==> src/rtl/sat_pkg.sv <==
// Shared types and constants for the SAT variable integrator.
package sat_pkg;

  typedef enum logic [1:0] {
    StIdle,
    StRun,
    StDone
  } state_e;

  localparam int unsigned SumWDefault = 6;
  localparam int unsigned MaxVotes    = 32;

endpackage

==> src/rtl/sat_acc_update.sv <==
// Combinational accumulator step: adds UP-DOWN to one accumulator with saturation and
// derives the resulting variable value and whether it flipped.
module sat_acc_update
  import sat_pkg::*;
#(
  parameter int unsigned SUM_W = SumWDefault,
  parameter int unsigned ACC_W = 8
) (
  input  logic [ACC_W-1:0] acc_in,
  input  logic [SUM_W-1:0] sum_up,
  input  logic [SUM_W-1:0] sum_down,
  input  logic             cur_value,
  output logic [ACC_W-1:0] acc_new,
  output logic             new_value,
  output logic             flip
);

  logic signed [SUM_W:0] delta;
  logic        [ACC_W:0] acc_ext;
  logic        [ACC_W:0] delta_ext;
  logic        [ACC_W:0] sum;
  logic                  positive;
  logic                  negative;

  assign delta     = $signed({1'b0, sum_up}) - $signed({1'b0, sum_down});
  assign acc_ext   = {acc_in[ACC_W-1], acc_in};
  assign delta_ext = {{(ACC_W - SUM_W){delta[SUM_W]}}, delta};
  assign sum       = acc_ext + delta_ext;

  // Top two bits disagree only when the sum left the ACC_W-bit signed range.
  always_comb begin
    acc_new = sum[ACC_W-1:0];
    if (sum[ACC_W] != sum[ACC_W-1]) begin
      acc_new = sum[ACC_W] ? {1'b1, {(ACC_W - 1){1'b0}}} : {1'b0, {(ACC_W - 1){1'b1}}};
    end
  end

  assign negative  = acc_new[ACC_W-1];
  assign positive  = ~acc_new[ACC_W-1] & (|acc_new[ACC_W-2:0]);
  assign new_value = positive ? 1'b1 : (negative ? 1'b0 : cur_value);
  assign flip      = new_value ^ cur_value;

endmodule

==> src/rtl/sat_var_integrator.sv <==
// Round-robin per-variable vote integrator: saturating accumulators, sign-derived assignment,
// and convergence / sweep-limit detection.
module sat_var_integrator
  import sat_pkg::*;
#(
  parameter int unsigned NUM_VARS   = 32,
  parameter int unsigned SUM_W      = SumWDefault,
  parameter int unsigned ACC_W      = 8,
  parameter int unsigned MAX_SWEEPS = 255,
  localparam int unsigned IdxW      = $clog2(NUM_VARS)
) (
  input  logic                clk,
  input  logic                rst_n,
  input  logic                start,
  input  logic                sum_valid,
  input  logic [SUM_W-1:0]    sum_up,
  input  logic [SUM_W-1:0]    sum_down,
  output logic                sum_ready,
  output logic [IdxW-1:0]     var_idx,
  output logic [NUM_VARS-1:0] var_value,
  output logic [7:0]          sweep_cnt,
  output logic                done,
  output logic                converged
);

  state_e                   state_q;
  logic signed [ACC_W-1:0]  acc_q [NUM_VARS];
  logic                     flip_q;

  logic [ACC_W-1:0] acc_new;
  logic             new_value;
  logic             flip;
  logic             last_var;
  logic [7:0]       sweep_next;

  sat_acc_update #(
    .SUM_W(SUM_W),
    .ACC_W(ACC_W)
  ) u_acc_update (
    .acc_in   (acc_q[var_idx]),
    .sum_up   (sum_up),
    .sum_down (sum_down),
    .cur_value(var_value[var_idx]),
    .acc_new  (acc_new),
    .new_value(new_value),
    .flip     (flip)
  );

  assign last_var   = (var_idx == IdxW'(NUM_VARS - 1));
  assign sweep_next = sweep_cnt + 8'd1;

  always_ff @(posedge clk or negedge rst_n) begin
    if (!rst_n) begin
      state_q   <= StIdle;
      for (int i = 0; i < NUM_VARS; i++) acc_q[i] <= '0;
      var_value <= '0;
      var_idx   <= '0;
      sweep_cnt <= '0;
      flip_q    <= 1'b0;
      sum_ready <= 1'b0;
      done      <= 1'b0;
      converged <= 1'b0;
    end else if (start) begin
      // Same clear as reset; any simultaneous transfer is dropped.
      state_q   <= StRun;
      for (int i = 0; i < NUM_VARS; i++) acc_q[i] <= '0;
      var_value <= '0;
      var_idx   <= '0;
      sweep_cnt <= '0;
      flip_q    <= 1'b0;
      sum_ready <= 1'b1;
      done      <= 1'b0;
      converged <= 1'b0;
    end else if (state_q == StRun && sum_valid) begin
      acc_q[var_idx]     <= acc_new;
      var_value[var_idx] <= new_value;
      if (last_var) begin
        var_idx   <= '0;
        sweep_cnt <= sweep_next;
        // Convergence takes priority over the sweep limit.
        if (!(flip_q || flip)) begin
          state_q   <= StDone;
          sum_ready <= 1'b0;
          done      <= 1'b1;
          converged <= 1'b1;
        end else if (sweep_next == 8'(MAX_SWEEPS)) begin
          state_q   <= StDone;
          sum_ready <= 1'b0;
          done      <= 1'b1;
          converged <= 1'b0;
        end else begin
          flip_q <= 1'b0;
        end
      end else begin
        var_idx <= var_idx + IdxW'(1);
        flip_q  <= flip_q | flip;
      end
    end
  end

endmodule

==> config.mk <==
export PLATFORM = ihp-sg13g2
export DESIGN_NAME = sat_var_integrator
export DESIGN_NICKNAME = d
export VERILOG_FILES = /design/src/rtl/sat_pkg.sv /design/src/rtl/sat_acc_update.sv /design/src/rtl/sat_var_integrator.sv
export SDC_FILE = /design/constraint.sdc
export NUM_CORES = 1
export LEC_CHECK = 0
export ABC_AREA = 1
export BUFFER_PORTS_ARGS = -buffer_cell sg13g2_buf_4
export CORE_MARGIN = 30
export CORE_UTILIZATION = 25
export CTS_CLUSTER_DIAMETER = 100
export DETAILED_ROUTE_END_ITERATION = 12
export GPL_TIMING_DRIVEN = 0
export PLACE_DENSITY_LB_ADDON = 0.08
export SLEW_MARGIN = 10
export SYNTH_ARGS = -nofsm -noshare
export SYNTH_HDL_FRONTEND = slang
export SYNTH_SLANG_ARGS = --single-unit
export TNS_END_PERCENT = 50
==> constraint.sdc <==
create_clock -name clk -period 3.02 [get_ports clk]
set_input_delay 0 -clock clk [delete_from_list [all_inputs] [get_ports clk]]
set_output_delay 0 -clock clk [all_outputs]
set_load 0.03 [all_outputs]
Yosys cells after proc, flatten, opt, wreduce, memory -nomap -nowiden
Index checks and enable logic that the tools add are counted.
Storage, ports and cells
  output and inout bits: 48
  input port bits: 16
  bits in registers: 307
  word-level logic and storage cells: 119
Operators by class
  equality and inequality tests: 7
  add/subtract/negate cells: 4
  reduce and logical (&&, ||, !) cells: 10
  bitwise gates (word level): 5
  muxes and demuxes: 49
  magnitude comparators: 4
Operators with widths (number)
  $mux W256: 2
  $bwmux W256: 1
  $mux W32: 2
  $mux W8: 8
  $bmux W8 S5: 1
  $demux W8 S5: 1
  $bwmux W32: 1
  $mux W1: 23
  $mux W5: 3
  $mux W2: 5
  $add A8 B7 Y9: 1
  $add A8 B1 Y8 const B: 1
  $eq A8 B8 Y1 const B: 1
  $reduce_or A7 Y1: 1
  $sub A6 B6 Y7: 1
  $ge A6 B6 Y1 const B: 1
  $lt A5 B6 Y1 const B: 1
  $lt A6 B1 Y1 const B: 1
  $ne A3 B2 Y1 const B: 2
  $not A5 Y6: 1
  $reduce_and A3 Y1: 2
  $add A5 B1 Y5 const B: 1
  $bmux W1 S5: 1
  $demux W1 S5: 1
  13 further kinds: 16

Longest topological paths before layout
Gate-level depths: netlist of run 1.
  word-level depth: 16
  gate-level depth with buffers: 37
  depth with buffers taken out: 34

Modules after synthesis
From an unflattened synthesis of run 1, not the netlist that was laid out.
Unflattened totals
  cells, all modules: 1536
  area total of the unflattened synthesis: 25938.7 µm²
Modules (own cells, without submodules)
  sat_var_integrator: cells each 1422, sequential area each 14941.6 µm², area each 24868.2 µm², instances 1
  sat_acc_update: cells each 114, sequential area each 0.0 µm², area each 1070.5 µm², instances 1

Least setup slack after synthesis of run 1
OpenSTA, ideal clock, no wires.
  path kind: register to register
  from: register var_idx[1]
  to: register state_q[0]
  arrival time: 2375 ps
  clock period less this slack: 2495 ps
  path buffers: 7
  data required time: 2900 ps
  stages on the path, launching flop included: 29
  slack: 525 ps
  setup time: 120 ps
  path through: dfrbpq_1 > buf_8 > nor2_2 > buf_4 > buf_4 > buf_8 > buf_4 > a22oi_1 > a21oi_1 > nor4_1 > nand2_1 > xnor2_1 > nand2_2 > nand2_2 > nand2_2 > nand3_1 > buf_8 > nand2_2 > nand2_1 > nor2_2 > nand2_2 > nand2_2 > buf_8 > nand2_2 > nand3_1 > nand3_1 > nand2_2 > nand2_2 > nand2_2
Between the ends
  cells in the longest elaborated chain, start to end: 16
  elaborated cells between the ends (all ways): 25
  those cells by class: add/sub (1); eq/ne (3); mux (13); bitwise (4); reduce/logical (4)
RTL lines
  start, declared: line sat_var_integrator.sv:19  | output logic [IdxW-1:0] var_idx,
  start signal, assigned: line sat_var_integrator.sv:95  | var_idx <= var_idx + IdxW'(1);
  $not A5 Y6 (implied by the code): line sat_var_integrator.sv:40  | .acc_in (acc_q[var_idx]),
  $bmux W8 S5: line sat_var_integrator.sv:40
  $mux W8 (implied by the code) (2 in series): line sat_var_integrator.sv:40
  $add A8 B7 Y9: line sat_acc_update.sv:28  | assign sum = acc_ext + delta_ext;
  $mux W8 or $ne A1 B1 Y1 (tied branches): line sat_acc_update.sv:34, sat_acc_update.sv:33
  $mux W8: line sat_acc_update.sv:33  | if (sum[ACC_W] != sum[ACC_W-1]) begin
  $reduce_or A7 Y1 or $not A1 Y1 (tied branches): line sat_acc_update.sv:39  | assign positive = ~acc_new[ACC_W-1] & (|acc_new[ACC_W-2:0]);
  $and A1 B1 Y1: line sat_acc_update.sv:39
  $mux W1: line sat_acc_update.sv:40  | assign new_value = positive ? 1'b1 : (negative ? 1'b0 : cur_value);
  $xor A1 B1 Y1: line sat_acc_update.sv:41  | assign flip = new_value ^ cur_value;
  $logic_or A1 B1 Y1: line sat_var_integrator.sv:81  | if (!(flip_q || flip)) begin
  $mux W2: line sat_var_integrator.sv:81
  $mux W2: line sat_var_integrator.sv:77  | if (last_var) begin
  $mux W2: line sat_var_integrator.sv:74  | end else if (state_q == StRun && sum_valid) begin
  $mux W2: line sat_var_integrator.sv:63  | end else if (start) begin
  end signal, assigned: line sat_var_integrator.sv:65  | state_q <= StRun;
  end signal, assigned: line sat_var_integrator.sv:82  | state_q <= StDone;
  end signal, assigned: line sat_var_integrator.sv:87  | state_q <= StDone;
  end, declared: line sat_var_integrator.sv:26  | state_e state_q;
Several ways; a longest one is shown, not always the timed one. The select of a mux whose other input is x is not followed.
A chain may end at the register's enable or synchronous reset.

Final worst setup path of run 1
Ends and elaborated chain as after synthesis.

==> impl_metrics.py, run 1 <==
metrics = {
    "floorplan": {
        "io-pin-count": 64,
        "initial_core_util": 0.2516,
        "taps": 0,
        "die_y_microns": 386.8,
        "row_count": 86,
        "coreArea_sq_um": 106100,
        "dieArea_sq_um": 149600,
        "die_w_microns": 386.8,
    },
    "finish": {
        "antenna_cells": 0,
        "drive_gt1_frac": 0.2059,
        "postLayoutCoreUtil": 0.3279,
        "final_cell_area_sq_um": 34790,
        "area_growth_pct": 30.35,
        "fin_nets": 2045,
    },
    "yosys": {
        "synth_nets": 1655,
        "netlist_area_sq_um": 26690,
        "ys_seq_elements": 305,
        "synth_top_area_frac": 0.5598,
        "ys_types": 31,
        "synth.largest_area_cell": "dfrbpq_1",
        "ys_top_cells_by_area": "dfrbpq_1 (56%), nand2_1 (11%), o21ai_1 (10%)",
        "synth.yosys.warnings": 1,
        "syn_area_per_cell_sq_um": 16.29,
        "syn_inst": 1639,
        "seq_area_frac_synth": 0.5598,
    },
    "global_routing": {
        "grt_pass1_wl_mm": 140.9,
        "grt_antenna_before_repair": 0,
        "overflow": 0,
        "grt_usage": 0.09090,
        "grt_start_max_net_pins": 9,
        "grt_pass1_vias": 14190,
    },
    "cts": {
        "cts.path.max_buffers": 3,
        "cts-root-buf": "buf_16",
        "cts_tree": "done",
        "insertion_delay_ns": 0.29,
        "clk_pin_slew_worst_paths_ns": 0.03,
        "clock-sinks": 305,
        "cts-buffers-inserted": 48,
        "cts_max_level": 3,
    },
    "setup_path": {
        "cp.depth": 31,
        "r2r_cells": 31,
        "crit_path_max_fanout": 7,
        "worst-path-buf-inv": 13,
        "cp_data_required_time_ns": 3.18,
        "cpMaxStageDelayCell": "nor4_2",
        "start_kind": "flip-flop",
        "crit_path_max_incr_delay_ns": 0.25,
        "path_class": "reg -> reg",
        "crit_arrival_ns": 3.33,
        "critPathCaptureType": "flip-flop",
        "crit_family": "simple AND/OR/NAND/NOR gates",
    },
    "worst_hold_path": {
        "hp-class": "in -> reg",
        "hold-path-cell-count": 5,
    },
    "sta": {
        "setup_viol": 37,
        "finalHoldViolCount": 0,
        "relSlewSlack": 0.7709,
        "setup_ws_ns": -0.1584,
        "worst_pin_slew_ns": 0.5744,
        "rsz0062_at_grt": "yes",
        "max_freq_ghz": 0.3146,
        "min_period_ns": 3.178,
        "timing.final.crit_share": 1.052,
        "fin_skew_ns": 0.01038,
        "drv_fanout": 0,
        "drv_slew": 0,
    },
    "run_status": {
        "violations": "setup timing",
        "status": "finished, violations left",
    },
    "drt": {
        "ant_nets": 0,
        "wl_per_cell_microns": 52.34,
        "totalWireLength_mm": 106.3,
        "drt_iter0_drc": 1044,
        "drc_errors": 0,
        "vias": 13990,
        "via_per_inst": 6.891,
        "firstDrtPassIters": 5,
    },
    "pwr": {
        "total_power_mw": 14.44,
        "powerDensity_nw_per_um2": 415.1,
        "peakVddDrop_mv": 6.842,
        "cellLeakagePower_nw": 4686,
    },
    "placement": {
        "port_buffers": 63,
        "gp_congestion": 0.4877,
        "hpwl_mm": 79.56,
        "post_dp_cell_area_sq_um": 28940,
    },
    "flow_run": {
        "max-cap-violations": 0,
    },
}
==> Yosys cell counts <==
| cell | number |
|---|---|
| a21o_1 | 2 |
| a21oi_1 | 85 |
| a22oi_1 | 114 |
| and2_1 | 1 |
| buf_1 | 65 |
| buf_16 | 1 |
| buf_2 | 12 |
| buf_4 | 13 |
| buf_8 | 18 |
| dfrbpq_1 | 305 |
| inv_1 | 61 |
| inv_2 | 12 |
| inv_4 | 2 |
| nand2_1 | 408 |
| nand2_2 | 36 |
| nand2b_1 | 8 |
| nand3_1 | 38 |
| nand3b_1 | 1 |
| nand4_1 | 2 |
| nor2_1 | 61 |
| nor2_2 | 11 |
| nor2b_1 | 18 |
| nor2b_2 | 7 |
| nor3_1 | 15 |
| nor3_2 | 1 |
| nor4_1 | 10 |
| nor4_2 | 1 |
| o21ai_1 | 308 |
| or2_1 | 1 |
| xnor2_1 | 11 |
| xor2_1 | 11 |
==> layer usage <==
metal   wire (microns)  vias up  track usage
Metal1               -     6609            -
Metal2           50050     6925       0.2055
Metal3           50830      438       0.1581
Metal4            5073       16     0.004419
Metal5             303        -            0
==> worst min-delay path: stages <==
cell and delay (ns):
buf_4 0.08, buf_1 0.09, nor2_1 0.06, nand2_1 0.04, o21ai_1 0.06
==> power by group <==
part           total [mW]  internal [mW]  switching (mW)
sequential           5.63           5.59          0.0414
clock                3.75           2.41            1.33
combinational        5.06           2.31            2.75
==> what timing repair did <==
item                                   CTS  global route
setup buffers                           67            33
gates resized for setup                265           112
hold buffers                             0             0
pin swaps                               37            23
endpoints found under the hold margin    0             0
setup endpoints to repair              301           263
==> sequential cells by signal (all words and copies together), names as in the netlist <==
name / cells
acc_q: 256
converged: 1
done: 1
flip_q: 1
state_q: 1
sweep_cnt: 8
var_idx: 5
var_value: 32
==> path summary, 6_finish.rpt <==
path / endpoint / start / slack (ns)
worst max register to register: state_q[0] / var_idx[1] / -0.16
worst min register to register: acc_q[89] / acc_q[89] / 0.29
worst max-delay path: state_q[0] / var_idx[1] / -0.16
min in group asynchronous: acc_q[86] / rst_n / 0.44
max in group asynchronous: acc_q[229] / rst_n / 1.75
worst min-delay path: acc_q[248] / start / 0.09
==> cell type report <==
class | instances | area (sq um)
Sequential cell | 305 | 14950
Multi-Input combinational cell | 1150 | 10350
Inverter | 75 | 489.9
Timing Repair Buffer | 344 | 4823
Clock inverter | 1 | 7.258
Fill cell | 6985 | 71310
Buffer | 105 | 1911
Clock buffer | 50 | 2268
==> metrics by stage <==
step / cells / hold WS [ns] / worst slack, ns / setup TNS (ns)
2_1_floorplan: 1639 / 0.09701 / 0.5253 / 0
3_3_place_gp: 1702 / 0.2759 / -1.138 / -214.34
3_5_place_dp: 1886 / 0.2745 / -3.108 / -748.96
4_1_cts: 2003 / 0.03257 / -0.2300 / -5.639
5_1_grt: 2030 / 0.04468 / -0.4451 / -26.92
6_report: 2030 / 0.08687 / -0.1584 / -3.169
==> kinds of logic (layout without fill, tap and decap cells) <==
family | after synthesis | count (layout) | synth area share
AOI/OAI and AO/OA | 509 | 509 | 0.1809
and+or+nand+nor | 619 | 619 | 0.1844
DFF | 305 | 305 | 0.5598
buffers and inverters | 184 | 575 | 0.06295
xor gates and xnor gates | 22 | 22 | 0.01196
==> cell usage in the layout (no fill, tap or decap), drive strengths merged <==
cell	instances
buf	499
nand2	444
o21ai	308
dfrbpq	305
a22oi	114
a21oi	85
inv	76
nor2	72
nand3	38
nor2b	25
nor3	16
xnor2	11
xor2	11
nor4	11
nand2b	8
a21o	2
nand4	2
nand3b	1
or2	1
and2	1
Note: power is estimated with default switching activity, not from simulation.
==> inputs of run 2 (changes only) <==
CORE_MARGIN = 35   (was 30)
CTS_BUF_LIST = sg13g2_buf_8 sg13g2_buf_16   (was not set)
GPL_TIMING_DRIVEN = not set   (was 0)
==> impl_metrics.py, run 2 (synthesis gave the netlist of run 1 again) <==
metrics = {
    "drt": {
        "wl_per_cell_microns": 41.42,
        "vias": 12900,
        "wl_metal2_mm": 39.19,
        "drc_errors": 0,
        "wl_metal3_mm": 40.47,
        "routed.top_layer": "Metal5",
        "drt_iter0_drc": 577,
        "totalWireLength_mm": 80.64,
        "ant_nets": 0,
        "firstDrtPassIters": 5,
        "via_per_inst": 6.626,
        "wl_metal4_microns": 940,
    },
    "global_routing": {
        "grt_usage": 0.06536,
        "grt_pass1_wl_mm": 115.4,
        "grt_antenna_before_repair": 0,
        "overflow": 0,
        "grt_start_max_net_pins": 9,
        "grt_pass1_vias": 13930,
    },
    "placement": {
        "dp_slack_ns": -0.08101,
        "post-place-cells": 1880,
        "post_dp_cell_area_sq_um": 29080,
        "gp_congestion": 0.4934,
        "hpwl_mm": 61.94,
        "port_buffers": 63,
    },
    "floorplan": {
        "coreArea_sq_um": 104900,
        "dieArea_sq_um": 157400,
        "taps": 0,
        "die_w_microns": 396.8,
        "initial_core_util": 0.2545,
        "io-pin-count": 64,
        "row_count": 85,
        "die_y_microns": 396.8,
    },
    "finish": {
        "postLayoutCoreUtil": 0.3038,
        "n_fill_cell": 7055,
        "seq_area_sq_um": 14950,
        "fin_nets": 1960,
        "area_growth_pct": 19.36,
        "fin_cells": 1947,
        "final_cell_mix": "nand2_1 (391), o21ai_1 (308), dfrbpq_1 (303)",
        "final_cell_area_sq_um": 31860,
        "reg.largest.list": "acc_q: 256 flops, var_value: 32 flops, sweep_cnt: 8 flops",
        "drive_gt1_frac": 0.1638,
        "layout_commonest_cell": "nand2_1",
        "antenna_cells": 0,
        "largest_register_ffs": 256,
        "largest-register": "acc_q",
        "multi_input_area_sq_um": 10240,
    },
    "setup_path": {
        "start_kind": "flip-flop",
        "rrSetupSlack_ns": 0.11,
        "rr_startpoint": "var_idx[0]",
        "startpoint": "var_idx[0]",
        "cp_data_required_time_ns": 3.18,
        "path_class": "reg -> reg",
        "crit_arrival_ns": 3.07,
        "setup.worst_path.end": "state_q[0]",
        "cpMaxStageDelayCell": "dfrbpq_2",
        "crit_path_frequent_cell": "nand2_2",
        "critPathCaptureType": "flip-flop",
        "crit_path_max_incr_delay_ns": 0.23,
        "r2r_end": "state_q[0]",
        "crit_path_max_fanout": 7,
        "r2r_cells": 28,
    },
    "sta": {
        "rsz0062_at_grt": "yes",
        "whs_ns": 0.1949,
        "drv_fanout": 0,
        "fin_skew_ns": 0.006452,
        "setup_viol": 0,
        "min_period_ns": 2.907,
        "max_freq_ghz": 0.3440,
        "drv_slew": 0,
        "relSlewSlack": 0.8122,
        "fin_setup_tns_ns": 0,
        "setup_ws_ns": 0.1132,
        "worst_pin_slew_ns": 0.4709,
        "timing.final.crit_share": 0.9625,
        "finalHoldViolCount": 0,
    },
    "cts": {
        "cts_max_level": 3,
        "clock-sinks": 305,
        "cts_tree": "done",
        "cts-root-buf": "buf_16",
        "insertion_delay_ns": 0.28,
        "cts-buffers-inserted": 48,
        "clk_pin_slew_worst_paths_ns": 0.03,
        "cts.path.max_buffers": 3,
    },
    "pwr": {
        "peakVddDrop_mv": 5.953,
        "cellLeakagePower_nw": 4720,
        "total_power_mw": 12.27,
        "powerDensity_nw_per_um2": 385.2,
    },
    "run_status": {
        "status": "finished clean",
    },
    "flow_run": {
        "max-cap-violations": 0,
    },
    "worst_hold_path": {
        "hp-class": "in -> reg",
    },
}
==> run 2: changes by cell type in the layout (fill, tap and decap cells not counted), moves of 3 or more <==
cell | previous run | this run
buf_16 | 96 | 52
buf_8 | 60 | 34
a21oi_1 | 63 | 79
a21oi_2 | 22 | 6
buf_4 | 93 | 81
nor2_1 | 58 | 48
nor2_2 | 14 | 24
buf_1 | 213 | 206
inv_1 | 54 | 61
inv_4 | 9 | 2
nor4_1 | 3 | 8
nor4_2 | 8 | 3
inv_2 | 12 | 15
==> run 2: layout make-up <==
class,instances,area share
clock buffer,50,0.07050
clock inverter,3,0.0005695
inverter,75,0.01395
multi-input combinational,1150,0.3212
sequential,305,0.4691
timing repair buffer,364,0.1247
==> run 2: layer usage <==
| layer | GRT usage | up-vias |
|---|---|---|
| Metal4 | 0 | 6 |
| Metal3 | 0.1190 | 162 |
| Metal1 | - | 6417 |
| Metal5 | 0 | - |
| Metal2 | 0.1443 | 6315 |
==> run 2: repair_timing <==
item	4_1_cts	5_1_grt
pin swaps	1	22
setup buffers	0	13
hold buffers	2	0
endpoints found under the hold margin	4	0
gates resized for setup	5	75
endpoints found under the setup margin	62	158
==> run 2: worst min path at each step <==
stage	startpoint	to	slack, ns	depth (start not counted)
finish	sum_valid	var_idx[3]	0.19	4
global route	sum_valid	var_idx[3]	0.17	4
CTS	sum_valid	var_idx[3]	0.14	4
detailed placement	rst_n	acc_q[235]	0.27	1
global placement	rst_n	acc_q[235]	0.27	1
floorplan	rst_n	acc_q[0]	0.1	0
==> run 2: where the power goes <==
part           switching (mW)  internal (mW)
logic                    1.87           1.07
clock network            1.30           2.39
registers              0.0457           5.59
==> run 2: critical path, delay by kind of cell, from the launching register on <==
family / cells / cell delay, ns
compound gates: 2 / 0.26
xor+xnor: 1 / 0.15
buf+inv: 6 / 0.65
flops: 1 / 0.23
simple gates: 19 / 1.50
==> inputs of run 3 (changes only) <==
CORE_UTILIZATION = 31   (was 25)
==> impl_metrics.py, run 3 (synthesis gave the netlist of run 1 again) <==
metrics = {
    "finish": {
        "reg.largest.list": "acc_q: 256 flops, var_value: 32 flops, sweep_cnt: 8 flops",
        "fin_nets": 1946,
        "antenna_cells": 0,
        "n_fill_cell": 5337,
        "layout_commonest_cell": "nand2_1",
        "largest-register": "acc_q",
        "final_cell_area_sq_um": 31510,
        "area_growth_pct": 18.05,
        "final_cell_mix": "nand2_1 (403), o21ai_1 (308), dfrbpq_1 (303)",
        "drive_gt1_frac": 0.1521,
        "largest_register_ffs": 256,
    },
    "global_routing": {
        "grt_antenna_before_repair": 0,
        "grt_pass1_vias": 13710,
        "grt_pass1_wl_mm": 110.1,
        "grt_usage": 0.07412,
        "grt_start_max_net_pins": 9,
        "overflow": 0,
    },
    "drt": {
        "wl_per_cell_microns": 39.50,
        "wl_metal2_mm": 36.73,
        "routed.top_layer": "Metal5",
        "wl_metal3_mm": 38.40,
        "drc_errors": 0,
        "totalWireLength_mm": 76.36,
        "via_per_inst": 6.592,
        "drt_iter0_drc": 557,
        "ant_nets": 0,
        "firstDrtPassIters": 5,
        "wl_metal4_mm": 1.228,
        "vias": 12740,
    },
    "floorplan": {
        "die_y_microns": 363.4,
        "initial_core_util": 0.3168,
        "row_count": 76,
        "dieArea_sq_um": 132100,
        "die_w_microns": 363.4,
        "coreArea_sq_um": 84250,
        "io-pin-count": 64,
        "taps": 0,
    },
    "sta": {
        "whs_ns": 0.1093,
        "timing.final.crit_share": 0.9326,
        "fin_skew_ns": 0.008184,
        "finalHoldViolCount": 0,
        "max_freq_ghz": 0.3551,
        "drv_fanout": 0,
        "worst_pin_slew_ns": 0.7216,
        "setup_ws_ns": 0.2037,
        "fin_setup_tns_ns": 0,
        "relSlewSlack": 0.7122,
        "setup_viol": 0,
        "drv_slew": 0,
        "min_period_ns": 2.816,
    },
    "setup_path": {
        "critPathCaptureType": "flip-flop",
        "crit_path_max_incr_delay_ns": 0.24,
        "r2r_end": "state_q[0]",
        "crit_path_max_fanout": 8,
        "rr_startpoint": "var_idx[0]",
        "worst-path-buf-inv": 6,
        "r2r_cells": 34,
        "crit_arrival_ns": 2.97,
        "cpMaxStageDelayCell": "dfrbpq_2",
        "rrSetupSlack_ns": 0.20,
        "crit_path_frequent_cell": "nand2_2",
        "cp_data_required_time_ns": 3.17,
        "path_class": "reg -> reg",
        "crit_family": "simple AND/OR/NAND/NOR gates",
        "start_kind": "flip-flop",
    },
    "placement": {
        "dp_slack_ns": -0.009852,
        "hpwl_mm": 58.35,
        "post_dp_cell_area_sq_um": 28890,
        "port_buffers": 63,
        "gp_congestion": 0.5060,
    },
    "cts": {
        "clk_pin_slew_worst_paths_ns": 0.02,
        "cts_tree": "done",
        "cts-buffers-inserted": 49,
        "clock-sinks": 305,
        "cts_max_level": 3,
        "cts.path.max_buffers": 3,
        "cts-root-buf": "buf_16",
        "insertion_delay_ns": 0.28,
    },
    "pwr": {
        "p_switching_mw": 3.111,
        "comb_power_share": 0.222,
        "powerDensity_nw_per_um2": 381.6,
        "peakVddDrop_mv": 15.74,
        "cellLeakagePower_nw": 3471,
        "p_int_mw": 8.910,
        "p_seq_frac": 0.469,
        "switching_share": 0.2587,
        "power_frac_clock": 0.310,
        "total_power_mw": 12.02,
    },
    "run_status": {
        "status": "finished clean",
    },
    "flow_run": {
        "max-cap-violations": 0,
    },
    "worst_hold_path": {
        "hp-class": "in -> async",
    },
}
==> run 3: final cells by class <==
type,instances,area (sq um),area share
timing repair buffer,349,3616,0.1148
sequential,305,14950,0.4743
inverter,75,451.8,0.01434
clock inverter,3,23.59,0.0007485
multi-input combinational,1150,10180,0.3232
clock buffer,51,2292,0.07272
==> run 3: worst max-delay path by stage <==
| stage | cells past startpoint | from | slack [ns] | endpoint |
|---|---|---|---|---|
| 2_1_floorplan | 28 | var_idx[1] | 0.53 | state_q[0] |
| 3_3_place_gp | 33 | var_idx[0] | 0.004 | state_q[0] |
| 3_5_place_dp | 35 | var_idx[0] | -0.01 | state_q[0] |
| 4_1_cts | 33 | var_idx[1] | 0.03 | state_q[0] |
| 5_1_grt | 35 | var_idx[0] | -0.02 | state_q[0] |
| 6_report | 34 | var_idx[0] | 0.20 | state_q[0] |
==> run 3: power by group through the flow <==
stage | sequential (mW) | clock [mW] | combinational [mW]
after floorplan | 5.69 | 0 | 1.23
after global placement | 5.68 | 0 | 2.63
after detailed placement | 5.68 | 0 | 2.62
after CTS | 5.64 | 3.75 | 2.62
after global routing | 5.64 | 3.90 | 2.90
final | 5.64 | 3.72 | 2.66
==> run 3: what timing repair did <==
item | 4_1_cts | 5_1_grt
setup buffers | 0 | 4
hold endpoints to repair | 3 | 0
endpoints found under the setup margin | 4 | 235
pin swaps | 0 | 14
resized for setup | 1 | 51
hold buffers | 1 | 0
==> run 3: through the flow <==
step                      instances  utilization
after floorplan                1639            -
after global placement         1873       0.3428
after detailed placement       1874       0.3429
after CTS                      1929       0.3706
after global routing           1933       0.3740
final                          1933       0.3740
==> run 3: metal layers <==
layer | vias to the layer above | GRT usage
Metal1 | 6395 | -
Metal3 | 172 | 0.1350
Metal5 | - | 0
Metal2 | 6174 | 0.1631
Metal4 | 2 | 0.0005994
